## src/rtl/reg128_seq_pkg.sv

```systemverilog
// reg128_seq_pkg: FSM states, word count and 128-bit word mapping for reg128_seq
package reg128_seq_pkg;

   typedef enum logic [1:0] {IDLE, ADDR, WAIT, DONE} state_e;

   localparam int NWORDS = 4;

   // word k occupies bits [127-32k : 96-32k], so its lsb is (3-k)*32
   function automatic logic [6:0] word_lsb(input logic [1:0] k);
      return {~k, 5'b0};
   endfunction

   function automatic logic [31:0] word_slice(input logic [127:0] v, input logic [1:0] k);
      return v[word_lsb(k) +: 32];
   endfunction

endpackage

```

## src/rtl/reg128_seq_arb.sv

```systemverilog
// reg128_seq_arb: 2-way round-robin arbiter
//   req_i     : request per requester
//   load_i    : commit the current grant (updates rr_last)
//   gnt_o     : one-hot candidate grant; on a tie the requester != rr_last wins
//   rr_last_o : index of the most recently granted requester (resets to 1)
module reg128_seq_arb (
   input  logic       clk_i,
   input  logic       rst_n_i,
   input  logic [1:0] req_i,
   input  logic       load_i,
   output logic [1:0] gnt_o,
   output logic       rr_last_o
);

   logic rr_last_q, rr_last_d;

   always_comb begin
      gnt_o     = (&req_i) ? (rr_last_q ? 2'b01 : 2'b10) : req_i;
      rr_last_d = (load_i && |gnt_o) ? gnt_o[1] : rr_last_q;
   end

   always_ff @(posedge clk_i or negedge rst_n_i)
      if (!rst_n_i) rr_last_q <= 1'b1;
      else          rr_last_q <= rr_last_d;

   assign rr_last_o = rr_last_q;

endmodule

```

## src/rtl/reg128_seq.sv

```systemverilog
// reg128_seq: Wishbone pipelined master doing atomic 128-bit accesses as four 32-bit words
//   req_i/we_i/wdata_i : two local requesters (requester n uses wdata_i[128n+127:128n])
//   gnt_o/done_o/err_o : grant while on the bus, one-cycle completion pulse, failure flag
//   rdata_o            : last successfully read 128-bit value
//   wb_*               : Wishbone master port, word address on wb_adr_o, MS word first
//   Optional macro REG128_SEQ_TIMEOUT_EN: per-word ack timeout of TIMEOUT_CYCLES cycles.
module reg128_seq
   import reg128_seq_pkg::*;
#(
   parameter int TIMEOUT_CYCLES = 255
) (
   input  logic         clk_i,
   input  logic         rst_n_i,
   input  logic [1:0]   req_i,
   input  logic [1:0]   we_i,
   input  logic [255:0] wdata_i,
   output logic [1:0]   gnt_o,
   output logic [1:0]   done_o,
   output logic         err_o,
   output logic [127:0] rdata_o,
   output logic         wb_cyc_o,
   output logic         wb_stb_o,
   output logic [1:0]   wb_adr_o,
   output logic [3:0]   wb_sel_o,
   output logic         wb_we_o,
   output logic [31:0]  wb_dat_o,
   input  logic [31:0]  wb_dat_i,
   input  logic         wb_ack_i,
   input  logic         wb_err_i,
   input  logic         wb_stall_i
);

   state_e       state_q, state_d;
   logic [1:0]   word_q, word_d;
   logic         we_q, we_d, err_q, err_d;
   logic [127:0] wr_q, wr_d, rd_q, rd_d, rdata_q, rdata_d;
   logic [1:0]   arb_gnt, cur;
   logic         rr_last, load, tmo;

   reg128_seq_arb u_arb (
      .clk_i     (clk_i),
      .rst_n_i   (rst_n_i),
      .req_i     (req_i),
      .load_i    (load),
      .gnt_o     (arb_gnt),
      .rr_last_o (rr_last)
   );

   // rr_last holds the served requester from grant until the next grant
   assign cur = {rr_last, ~rr_last};

   always_comb begin
      state_d = state_q;
      word_d  = word_q;
      we_d    = we_q;
      err_d   = err_q;
      wr_d    = wr_q;
      rd_d    = rd_q;
      rdata_d = rdata_q;
      load    = 1'b0;
      case (state_q)
         IDLE: if (|arb_gnt) begin
            load    = 1'b1;
            we_d    = arb_gnt[1] ? we_i[1] : we_i[0];
            wr_d    = arb_gnt[1] ? wdata_i[255:128] : wdata_i[127:0];
            word_d  = 2'd0;
            err_d   = 1'b0;
            state_d = ADDR;
         end
         ADDR: begin
            if (tmo) begin
               err_d   = 1'b1;
               state_d = DONE;
            end else if (!wb_stall_i) state_d = WAIT;
         end
         WAIT: begin
            if (wb_err_i || tmo) begin
               err_d   = 1'b1;
               state_d = DONE;
            end else if (wb_ack_i) begin
               if (!we_q) rd_d[word_lsb(word_q) +: 32] = wb_dat_i;
               word_d  = word_q + 2'd1;
               state_d = (word_q == 2'(NWORDS - 1)) ? DONE : ADDR;
            end
         end
         default: begin
            if (!err_q && !we_q) rdata_d = rd_q;
            state_d = IDLE;
         end
      endcase
   end

`ifdef REG128_SEQ_TIMEOUT_EN
   localparam int CW_RAW = $clog2(TIMEOUT_CYCLES + 1);
   localparam int CW     = CW_RAW < 8 ? 8 : (CW_RAW > 16 ? 16 : CW_RAW);

   logic [CW-1:0] cnt_q, cnt_d;

   // counts ADDR+WAIT cycles of the current word; restarts when the next word is issued
   always_comb cnt_d = (wb_cyc_o && !(state_q == WAIT && state_d == ADDR)) ? cnt_q + 1'b1 : '0;

   always_ff @(posedge clk_i or negedge rst_n_i)
      if (!rst_n_i) cnt_q <= '0;
      else          cnt_q <= cnt_d;

   assign tmo = wb_cyc_o && (cnt_q == CW'(TIMEOUT_CYCLES - 1));
`else
   // no timeout: wait for ack or err indefinitely (parameter only matters with the macro)
   assign tmo = (TIMEOUT_CYCLES < 0);
`endif

   always_ff @(posedge clk_i or negedge rst_n_i)
      if (!rst_n_i) begin
         state_q <= IDLE;
         word_q  <= '0;
         we_q    <= 1'b0;
         err_q   <= 1'b0;
         wr_q    <= '0;
         rd_q    <= '0;
         rdata_q <= '0;
      end else begin
         state_q <= state_d;
         word_q  <= word_d;
         we_q    <= we_d;
         err_q   <= err_d;
         wr_q    <= wr_d;
         rd_q    <= rd_d;
         rdata_q <= rdata_d;
      end

   assign wb_cyc_o = (state_q == ADDR) || (state_q == WAIT);
   assign wb_stb_o = (state_q == ADDR);
   assign wb_adr_o = wb_cyc_o ? word_q : 2'd0;
   assign wb_sel_o = {4{wb_cyc_o}};
   assign wb_we_o  = wb_cyc_o && we_q;
   assign wb_dat_o = wb_we_o ? word_slice(wr_q, word_q) : 32'd0;
   assign gnt_o    = wb_cyc_o ? cur : 2'b00;
   assign done_o   = (state_q == DONE) ? cur : 2'b00;
   assign err_o    = (state_q == DONE) && err_q;
   // a successful read is visible in its DONE cycle
   assign rdata_o  = rdata_d;

endmodule

```

## config.mk

```make
export PLATFORM = asap7
export DESIGN_NAME = reg128_seq
export DESIGN_NICKNAME = d
export VERILOG_FILES = /design/src/rtl/reg128_seq_pkg.sv /design/src/rtl/reg128_seq_arb.sv /design/src/rtl/reg128_seq.sv
export SDC_FILE = /design/constraint.sdc
export NUM_CORES = 1
export LEC_CHECK = 0
export BUFFER_PORTS_ARGS = -buffer_cell BUFx2_ASAP7_75t_R
export CAP_MARGIN = 20
export CORE_MARGIN = 1
export CORE_UTILIZATION = 40
export CORNER = TC
export DETAILED_ROUTE_END_ITERATION = 8
export PLACE_DENSITY = 0.69
export SLEW_MARGIN = 10
export SYNTH_ARGS = -nofsm -noshare
export SYNTH_HDL_FRONTEND = slang
export SYNTH_SLANG_ARGS = --single-unit
```

## constraint.sdc

```tcl
# times in ps, capacitances in fF
create_clock -name clk_i -period 539 [get_ports clk_i]
set_input_delay 0 -clock clk_i [delete_from_list [all_inputs] [get_ports clk_i]]
set_output_delay 0 -clock clk_i [all_outputs]
set_load 2 [all_outputs]
```

==> summary.txt, run 1 <==
Worst setup path
  – R2R depth: 8
  – Arr. time, crit path: 484 ps
  – Worst setup SP type: flip-flop
  – Setup Crit Path Kind: reg -> out
  – Reg2reg start: state_q[0]
  – Max FO, Critical Path: 80
  – CP required: about 540 ps
  – Capture point of the worst reg-to-reg path: wr_q[35]
  – Reg2Reg Setup Slack: 68 ps
  – CP Capture Type: output pin

Detailed routing
  – Detailed Route WL: 9762 um
  – Via Count: 28.41k
  – Wire length on M4: 1556 um
  – # DRC: 0
  – Max Used Layer: M7
  – Vias/cell: between 6 and 7
  – Drt first pass iters: 4
  – Initial DRC count: 729
  – Routed WL per cell: 2.367 um
  – M3 WL: 4885 um
  – M2 wire length: 2843 um
  – Final ANT Viol Nets: 0

Power and ir drop
  – Static Leak: around 0.32 uW
  – PD cells: ~11,000 nW/um^2
  – Peak VDD IR: 6.187 mV

Floorplanning
  – Initial Util: 40.54%
  – Full die area: around 830 um^2
  – Die W: 28.77 um
  – Total core area: between 700 and 800 um^2
  – Site Rows: 98
  – IO Count: 471
  – Die height: about 29 um

Global routing
  – Largest net degree at the start of global routing: 134
  – Vias in the first global route: 22.25k
  – First-pass GRT wire length: 12,130 um
  – Total GRT Usage: 11.24%
  – GRT overflow: 0

CTS
  – Skew-Pair Late Insertion Delay: 98 ps
  – Clock slew at reported path FFs: 19 ps
  – CTS tree: built
  – Root Buffer: BUFx8
  – CTS Buffer Depth: 3
  – CTS Sinks: 391
  – H-tree depth: 1
  – TritonCTS Buffers: 23

Finish
  – Commonest non-fill, non-tap cell in the layout: BUFx2
  – Layout Cells excl Fill: 4,124
  – Share of layout cells above drive strength 1: 54.64%
  – Fill cell count: 2,758
  – Antenna fix cells: 0
  – Layout Nets: 4,159
  – Highest-count cells in the layout ignoring fill and taps: BUFx2 (1,719), DFFASRHQNx1 (391), TIEHIx1 (391)
  – Layout overhead on the synthesized area: 51.86%

Yosys
  – Area share of xor/xnor cells in the synthesized design: less than 1%
  – Warnings, synthesis: 1
  – Synth cell types: 31
  – Syn Std Cell Area: 286.8 um^2
  – Synthesized area per cell: 0.1545 um^2
  – Simple-gate share of the synthesized area: 14.95%
  – Cells after Synth: 1,856
  – Main combinational cell family by area after synthesis: compound AO/OA/AOI/OAI gates
  – Adder-cell share of the synthesized area: 0%
  – Yosys reg bits: a little under 400
  – Sequential-to-total area share from yosys stat: 51.69%
  – Compound-Gate Fraction of Synth Area: 24.87%

Timing
  – Worst Tran Pin Value: around 270 ps
  – Fmax achieved: 2066 MHz
  – Slew HR: 14.37%
  – Min Tclk post-route: 484.1 ps
  – RSZ-0062 raised after global routing: no
  – Clock Skew: roughly 11 ps
  – Crit share post-route: 89.82%
  – Setup TNS: 0 ps
  – Max Slew Vio Count: 0
  – Final hold viol count: 1
  – Final Setup Violations: 0
  – Hold WS: -3.266 ps

Place
  – GP Congestion: 0.5836
  – Detail Placement HPWL: 5213 um
  – Placed Instances: 2,833
  – Port buffer count: 470

Status
  – Status: finished, violations left
  – Failing checks: hold timing

Flow run
  – Max Cap Violations: 0

Min path
  – Hold crit path type: in -> async
-- worst max-delay path: stages, from the launching register on --
cell	delay (ps)
DFFASRHQNx1	106
OR4x1	92
BUFx10	60
NAND2x1	31
OA21x2	28
BUFx2	23
-- logic make-up after synthesis --
kind of cell,after synthesis
DFF,391
and+or+nand+nor,474
buffers and inverters,367
other,1
AOI/OAI and AO/OA,622
xor gates and xnor gates,1
-- how the worst max path moves through the flow --
| stage | start | end | slack, ps | depth (start not counted) |
|---|---|---|---|---|
| detailed placement | state_q[0] | rd_q[86] | 177 | 3 |
| floorplan | state_q[1] | rdata_q[5] | 271 | 6 |
| finish | state_q[0] | rdata_o[27] | 55 | 5 |
| global route | state_q[0] | rdata_o[32] | 51 | 5 |
| global placement | state_q[0] | rd_q[84] | 183 | 3 |
| CTS | state_q[0] | rdata_o[53] | 73 | 5 |
-- through the flow --
step / setup WS [ps] / total power (uW) / area, um^2 / hold WS, ps / utilization (%)
5_1_grt: 50.63 / 5092 / 435.5 / 1.851 / 61.57
6_report: 54.88 / 4966 / 435.5 / -3.266 / 61.57
2_1_floorplan: 270.5 / 3047 / 303.8 / -26.67 / -
4_1_cts: 72.96 / 4499 / 386.2 / -64.73 / 54.60
3_5_place_dp: 176.6 / 3541 / 334.5 / 28.70 / 47.29
3_3_place_gp: 183.1 / 3519 / 334.5 / 28.43 / 47.29
-- synth_stat cells (all sizes together) --
master     count  area [um^2]
AO32           2       0.2333
NAND2        323        28.37
AND5           1       0.2916
AOI21        130        15.16
AOI211         1       0.1750
BUF          163        15.13
AND4          65        6.634
NOR2           4       0.3499
OR3            4       0.3499
AO22           1       0.1312
OA21         162        16.53
TIEHI          1      0.04374
OA211         64        7.465
XOR2           1       0.1604
AO21         133        12.82
AOI22        129        18.81
DFFASRHQN    391        148.2
AND3          66        5.774
AND2           7       0.6707
INV          204        8.996
OR4            4       0.4374
-- report_power, final --
part / internal [uW] / switching, uW
Clock: 330 / 322
Sequential: 1280 / 232
Combinational: 1430 / 1360
Total: 3050 / 1920
-- state kept, by name, summed over array words and instances, names as in the netlist --
name	cells
err_q	1
rd_q	128
rdata_q	128
state_q	2
u_arb.rr_last_o	1
we_q	1
word_q	2
wr_q	128
-- metal layers --
metal | global-route usage (%) | up-vias
M3 | 22.80 | 2977
M7 | 0 | -
M5 | 2.605 | 10
M4 | 3.934 | 416
M6 | 0.08186 | 6
M2 | 25.81 | 15134
M1 | - | 9867
-- area by class of cell --
cell class	instances	area, um^2	share of cell area, %
clock buffers	31	8.223	1.888
clock inverters	10	1.210	0.2779
inverters	204	9.010	2.069
multi-input cells	1097	114.4	26.27
flip-flops and latches	391	148.2	34.04
well taps	246	7.173	1.647
tie cells	391	17.10	3.927
repair buffers	1754	130.2	29.89
-- what timing repair did --
action,in CTS,in global routing
hold buffers,579,670
hold endpoints to repair,395,243
setup buffers,0,0
Power figures use the tool's default switching activity.
==> run 2: changes to the inputs <==
--- a/config.mk
+++ b/config.mk
@@ -11,6 +11,7 @@
 export CORE_UTILIZATION = 40
 export CORNER = TC
 export DETAILED_ROUTE_END_ITERATION = 8
+export GPL_TIMING_DRIVEN = 0
 export PLACE_DENSITY = 0.69
 export SLEW_MARGIN = 10
 export SYNTH_ARGS = -nofsm -noshare
==> summary.txt, run 2 (synthesis results as in run 1) <==
Timing
  – Final hold viol count: 0 (was 1)
  – Final Setup Violations: 0 (unchanged)
  – Clock Skew: 8.847 ps (was 10.53 ps)
  – Min Tclk post-route: 408.9 ps (was 484.1 ps)
  – Slew HR: 27.97% (was 14.37%)
  – Hold WS: 7.679 ps (was -3.266 ps)
  – Fmax achieved: 2445 MHz (was 2066 MHz)
  – Worst Tran Pin Value: 230.5 ps (was 274.0 ps)
  – Max Slew Vio Count: 0 (unchanged)
  – Final WS setup: 130.1 ps (was 54.88 ps)
  – Crit share post-route: 75.87% (was 89.82%)
  – RSZ-0062 raised after global routing: no (unchanged)

Global routing
  – Largest net degree at the start of global routing: 97 (was 134)
  – Total GRT Usage: 12.70% (was 11.24%)
  – Vias in the first global route: 23.25k (was 22.25k)
  – First-pass GRT wire length: 13,260 um (was 12,130 um)
  – GRT overflow: 0 (unchanged)

Worst setup path
  – CP Capture Type: output pin (unchanged)
  – Critical path's slowest cell: DFFASRHQNx1 (unchanged)
  – CP required: 539 ps (about the same)
  – Critical path's largest stage delay: 77 ps (was 106 ps)
  – Setup Crit Path Kind: reg -> out (unchanged)
  – Arr. time, crit path: 409 ps (was 484 ps)
  – Cells along the critical path: INVx1, OR4x1, BUFx2, BUFx3, BUFx3, OA21x2, BUFx2 (was OR4x1, BUFx10, NAND2x1, OA21x2, BUFx2)
  – Reg2Reg Setup Slack: 179 ps (was 68 ps)
  – Worst setup SP type: flip-flop (unchanged)
  – Max FO, Critical Path: 10 (was 80)

Detailed routing
  – Routed WL per cell: 2.508 um (was 2.367 um)
  – Vias/cell: 6.884 (was 6.889)
  – Drt first pass iters: 4 (unchanged)
  – Initial DRC count: 598 (was 729)
  – Final ANT Viol Nets: 0 (unchanged)
  – # DRC: 0 (unchanged)
  – Detailed Route WL: 10,660 um (was 9762 um)
  – Via Count: 29.27k (was 28.41k)

Finish
  – Layout overhead on the synthesized area: 55.99% (was 51.86%)
  – Fin util: 63.24% (was 61.57%)
  – Storage cell area: 148.2 um^2 (unchanged)
  – Antenna fix cells: 0 (unchanged)
  – Layout Nets: 4,287 (was 4,159)
  – Share of layout cells above drive strength 1: 56.04% (was 54.64%)
  – Highest-count cells in the layout ignoring fill and taps: BUFx2 (1,797), DFFASRHQNx1 (391), TIEHIx1 (391) (was BUFx2 (1,719), DFFASRHQNx1 (391), TIEHIx1 (391))
  – Biggest regs: rd_q x128, rdata_q x128, wr_q x128 (unchanged)
  – Design area: 447.3 um^2 (was 435.5 um^2)
  – Multi-input combinational cell area: 114.4 um^2 (about the same)
  – Commonest non-fill, non-tap cell in the layout: BUFx2 (unchanged)
  – Fill cell count: 2,915 (was 2,758)

Power and ir drop
  – Static Leak: 0.3429 uW (was 0.3216 uW)
  – Pwr Total: 5069 uW (was 4966 uW)
  – Peak VDD IR: 6.056 mV (was 6.187 mV)
  – PD cells: 11,330 nW/um^2 (was 11,400 nW/um^2)

CTS
  – TritonCTS Buffers: 22 (was 23)
  – Clock slew at reported path FFs: 18 ps (was 19 ps)
  – CTS tree: built (unchanged)
  – Hold_buf cts: 603 (was 579)
  – H-tree depth: 1 (unchanged)
  – Skew-Pair Late Insertion Delay: 94 ps (was 98 ps)
  – CTS Sinks: 391 (unchanged)
  – CTS Buffer Depth: 3 (unchanged)
  – Root Buffer: BUFx8 (unchanged)
  – Post-CTS Setup Bufs: 0 (unchanged)

Floorplanning
  – Initial Util: 40.54% (unchanged)
  – Site Rows: 98 (unchanged)
  – Die height: 28.77 um (unchanged)
  – Full die area: 827.9 um^2 (unchanged)
  – IO Count: 471 (unchanged)
  – Total core area: 707.3 um^2 (unchanged)
  – Die W: 28.77 um (unchanged)

Place
  – Port buffer count: 470 (unchanged)
  – GP Congestion: 0.5777 (was 0.5836)
  – Placement Setup Slack: 236.6 ps (was 176.6 ps)
  – Detail Placement HPWL: 6628 um (was 5213 um)
  – Placed inst area: 347.5 um^2 (was 334.5 um^2)

Flow run
  – Max Cap Violations: 0 (unchanged)

Min path
  – Hold crit path type: in -> reg (was in -> async)

Status
  – Status: finished clean (was finished, violations left)
-- run 2: changes by cell type in the layout (fill, tap and decap cells not counted), sizes merged --
cell     change
INV          +1
BUF        +128
CKINVDC      -1
-- run 2: metal layers --
layer | wire length, um | vias to the layer above | track usage, % | part of all wire, %
M1 | - | 10123 | - | -
M7 | 9 | - | 0.08082 | 0.084
M6 | 8 | 4 | 0 | 0.075
M3 | 5534 | 3048 | 27.78 | 52
M5 | 479 | 12 | 2.653 | 4.5
M4 | 1647 | 451 | 5.062 | 15
M2 | 2984 | 15634 | 26.28 | 28
-- run 2: layout make-up --
type,instances,share of cell area [%]
inverter,204,2.011
clock inverter,10,0.1923
buffer,163,3.383
clock buffer,30,1.799
timing repair buffer,1720,28.48
tap,246,1.604
multi-input combinational,1097,25.57
tie,391,3.823
sequential,391,33.14
-- run 2: worst max-delay path, delay by kind of cell, from the launching register on --
family	cells	cell delay, ps
simple gates	1	42
buf+inv	5	154
flops	1	77
compound gates	1	33
-- run 2: stage by stage --
stage,setup TNS (ps),instances
finish,0,4252
global route,0,4252
CTS,0,3610
detailed placement,0,2967
global placement,-60415,2962
floorplan,0,2246
-- run 2: worst paths after layout --
kind	cells after the start	startpoint	to
setup / recovery	7	we_q	rdata_o[96]
hold / removal	6	wb_err_i	err_q
max in group asynchronous	8	rst_n_i	wr_q[56]
setup reg to reg	10	u_arb.rr_last_o	wr_q[15]
hold reg to reg	2	rd_q[66]	rdata_q[66]
min in group asynchronous	7	rst_n_i	rdata_q[107]
-- run 2: where the power goes --
group | switching, uW | leakage (uW) | total (uW) | internal [uW]
Combinational | 1430 | 0.263 | 2920 | 1490
Sequential | 232 | 0.0661 | 1510 | 1280
Clock | 313 | 0.0135 | 634 | 321
Total | 1980 | 0.343 | 5070 | 3090
==> run 3: changes to the inputs <==
--- a/config.mk
+++ b/config.mk
@@ -12,7 +12,7 @@
 export CORNER = TC
 export DETAILED_ROUTE_END_ITERATION = 8
 export GPL_TIMING_DRIVEN = 0
-export PLACE_DENSITY = 0.69
+export PLACE_DENSITY = 0.71
 export SLEW_MARGIN = 10
 export SYNTH_ARGS = -nofsm -noshare
 export SYNTH_HDL_FRONTEND = slang
==> constraint.sdc (replaced) <==
# times in ps, capacitances in fF
create_clock -name clk_i -period 340 [get_ports clk_i]
set_input_delay 0 -clock clk_i [delete_from_list [all_inputs] [get_ports clk_i]]
set_output_delay 0 -clock clk_i [all_outputs]
set_load 2 [all_outputs]
==> summary.txt, run 3 (synthesis results as in run 1) <==
Timing
  – Setup TNS: -2330 ps (was 0 ps)
  – Worst Tran Pin Value: 214.4 ps (was 230.5 ps)
  – Final hold viol count: 20 (was 0)
  – Fmax achieved: 2759 MHz
  – Min Tclk post-route: 362.4 ps
  – Clock Skew: 8.226 ps (was 8.847 ps)
  – Max Slew Vio Count: 0 (unchanged)
  – Final WS setup: -22.40 ps (was 130.1 ps)
  – RSZ-0062 raised after global routing: yes (was no)
  – Slew HR: 33.01% (was 27.97%)
  – Crit share post-route: 106.6%
  – Final Setup Violations: 142 (was 0)
  – Hold WS: -6.242 ps (was 7.679 ps)

Finish
  – Share of layout cells above drive strength 1: 57.38% (was 56.04%)
  – Layout Nets: 4,402 (was 4,287)
  – Biggest regs: rd_q x128, rdata_q x128, wr_q x128 (unchanged)
  – Layout overhead on the synthesized area: 60.69% (was 55.99%)
  – Antenna fix cells: 0 (unchanged)
  – Design area: 460.8 um^2 (was 447.3 um^2)
  – Highest-count cells in the layout ignoring fill and taps: BUFx2 (1,809), DFFASRHQNx1 (391), TIEHIx1 (391) (was BUFx2 (1,797), DFFASRHQNx1 (391), TIEHIx1 (391))
  – Commonest non-fill, non-tap cell in the layout: BUFx2 (unchanged)
  – Fin util: 65.15% (was 63.24%)

Power and ir drop
  – Peak VDD IR: 8.643 mV (was 6.056 mV)
  – Pwr Total: 8013 uW (was 5069 uW)
  – PD cells: 17,390 nW/um^2 (was 11,330 nW/um^2)
  – Logic pwr share: 57.5% (was 57.6%)
  – Static Leak: 0.3628 uW (was 0.3429 uW)
  – Cell Int Power: 4834 uW (was 3094 uW)
  – Clock power share: 12.6% (was 12.5%)
  – Sw Ratio: 39.67% (was 38.97%)
  – Switching power total: 3179 uW (was 1975 uW)
  – Flop pwr share: 30.0% (was 29.9%)

CTS
  – CTS tree: built (unchanged)
  – Clock slew at reported path FFs: 22 ps (was 18 ps)
  – Root Buffer: BUFx8 (unchanged)
  – CTS Buffer Depth: 3 (unchanged)
  – H-tree depth: 1 (unchanged)
  – CTS Sinks: 391 (unchanged)
  – TritonCTS Buffers: 23 (was 22)
  – Skew-Pair Late Insertion Delay: 96 ps (was 94 ps)

Worst setup path
  – Worst setup SP type: flip-flop (unchanged)
  – Arr. time, crit path: 362 ps (was 409 ps)
  – Setup Crit Path Kind: reg -> out (unchanged)
  – CP Capture Type: output pin (unchanged)
  – CP required: 340 ps (was 539 ps)
  – Critical path's largest stage delay: 69 ps (was 77 ps)
  – CP dominant cell by count: BUFx6f
  – Critical path's slowest cell: DFFASRHQNx1 (unchanged)
  – Max FO, Critical Path: 10 (unchanged)
  – Cells along the critical path: INVx2, OR4x2, BUFx6f, BUFx6f, NAND2x1, OA21x2, BUFx2 (was INVx1, OR4x1, BUFx2, BUFx3, BUFx3, OA21x2, BUFx2)

Detailed routing
  – Drt first pass iters: 4 (unchanged)
  – Wire length on M4: 1904 um (was 1647 um)
  – M3 WL: 5829 um (was 5534 um)
  – Vias/cell: 7.077 (was 6.884)
  – M2 wire length: 3105 um (was 2984 um)
  – Initial DRC count: 711 (was 598)
  – Detailed Route WL: 11,710 um (was 10,660 um)
  – # DRC: 0 (unchanged)
  – Routed WL per cell: 2.681 um (was 2.508 um)
  – Via Count: 30.90k (was 29.27k)
  – Final ANT Viol Nets: 0 (unchanged)
  – Max Used Layer: M7 (unchanged)

Floorplanning
  – Die height: 28.77 um (unchanged)
  – Total core area: 707.3 um^2 (unchanged)
  – Site Rows: 98 (unchanged)
  – Initial Util: 40.54% (unchanged)
  – Die W: 28.77 um (unchanged)
  – IO Count: 471 (unchanged)
  – Full die area: 827.9 um^2 (unchanged)

Flow run
  – Max Cap Violations: 0 (unchanged)

Place
  – Port buffer count: 470 (unchanged)
  – GP Congestion: 0.5931 (was 0.5777)
  – Detail Placement HPWL: 6630 um (was 6628 um)
  – Placed inst area: 347.1 um^2 (was 347.5 um^2)
  – Placement Setup Slack: 37.64 ps (was 236.6 ps)

Global routing
  – Largest net degree at the start of global routing: 87 (was 97)
  – First-pass GRT wire length: 13,370 um (was 13,260 um)
  – Vias in the first global route: 23.37k (was 23.25k)
  – GRT overflow: 0 (unchanged)
  – Total GRT Usage: 12.79% (was 12.70%)

Status
  – Failing checks: hold timing, setup timing
  – Status: finished, violations left (was finished clean)

Min path
  – Hold crit path type: in -> reg (unchanged)
[run 3: cell types whose count changed in the layout (fill, tap and decap cells not counted), moves of 6 or more]
cell | previous run | this run
BUFx6f | 29 | 62
BUFx3 | 44 | 100
BUFx12f | 1 | 9
BUFx4f | 7 | 13
BUFx2 | 1797 | 1809
[run 3: per-stage QoR]
stage | std cells | hold WS, ps
after CTS | 3617 | -80.36
after global routing | 4366 | -8.057
after global placement | 2962 | 28.45
after detailed placement | 2966 | 21.63
final | 4366 | -6.242
after floorplan | 2246 | -26.67
[run 3: path summary, 6_finish.rpt]
| path | cells after the start | start | slack, ps | endpoint |
|---|---|---|---|---|
| max in group asynchronous | 9 | rst_n_i | 88 | wr_q[55] |
| min | 7 | wdata_i[98] | -6 | wr_q[98] |
| min reg2reg | 1 | wr_q[88] | 58 | wr_q[88] |
| min in group asynchronous | 7 | rst_n_i | 13 | rd_q[75] |
| max | 7 | we_q | -22 | rdata_o[105] |
| max reg2reg | 9 | u_arb.rr_last_o | -6 | wr_q[18] |
[run 3: power groups by stage]
stage	combinational [uW]	clock (uW)	sequential, uW
2_1_floorplan	2480	0	2350
3_3_place_gp	3410	0	2420
3_5_place_dp	3440	0	2410
4_1_cts	3840	1000	2370
5_1_grt	4730	1040	2420
6_report	4610	1010	2400
[run 3: what timing repair did]
action	4_1_cts	5_1_grt
pin swaps	2	3
gates cloned	0	5
setup endpoints to repair	162	177
hold endpoints to repair	487	131
setup buffers	8	18
hold buffers	604	728
[run 3: layer usage]
layer	vias to the layer above	GRT usage, %
M2	16138	27.63
M3	3705	27.68
M7	-	0
M4	657	4.398
M6	20	0
M5	24	2.633
M1	10353	-
[run 3: worst max-delay path, delay by kind of cell, from the launching register on]
kind / cells / cell delay [ps]
compound gates: 1 / 24
buf+inv: 4 / 95
flops: 1 / 69
simple gates: 2 / 69
[run 3: final cells by class]
class | count | area, um^2
clock inverter | 11 | 1.458
fill | 2701 | 246.5
clock buffer | 29 | 7.713
sequential | 391 | 148.2
tap | 246 | 7.173
buffer | 160 | 16.90
multi-input combinational | 1098 | 114.7
tie | 391 | 17.10
timing repair buffer | 1836 | 138.5
inverter | 204 | 9.025
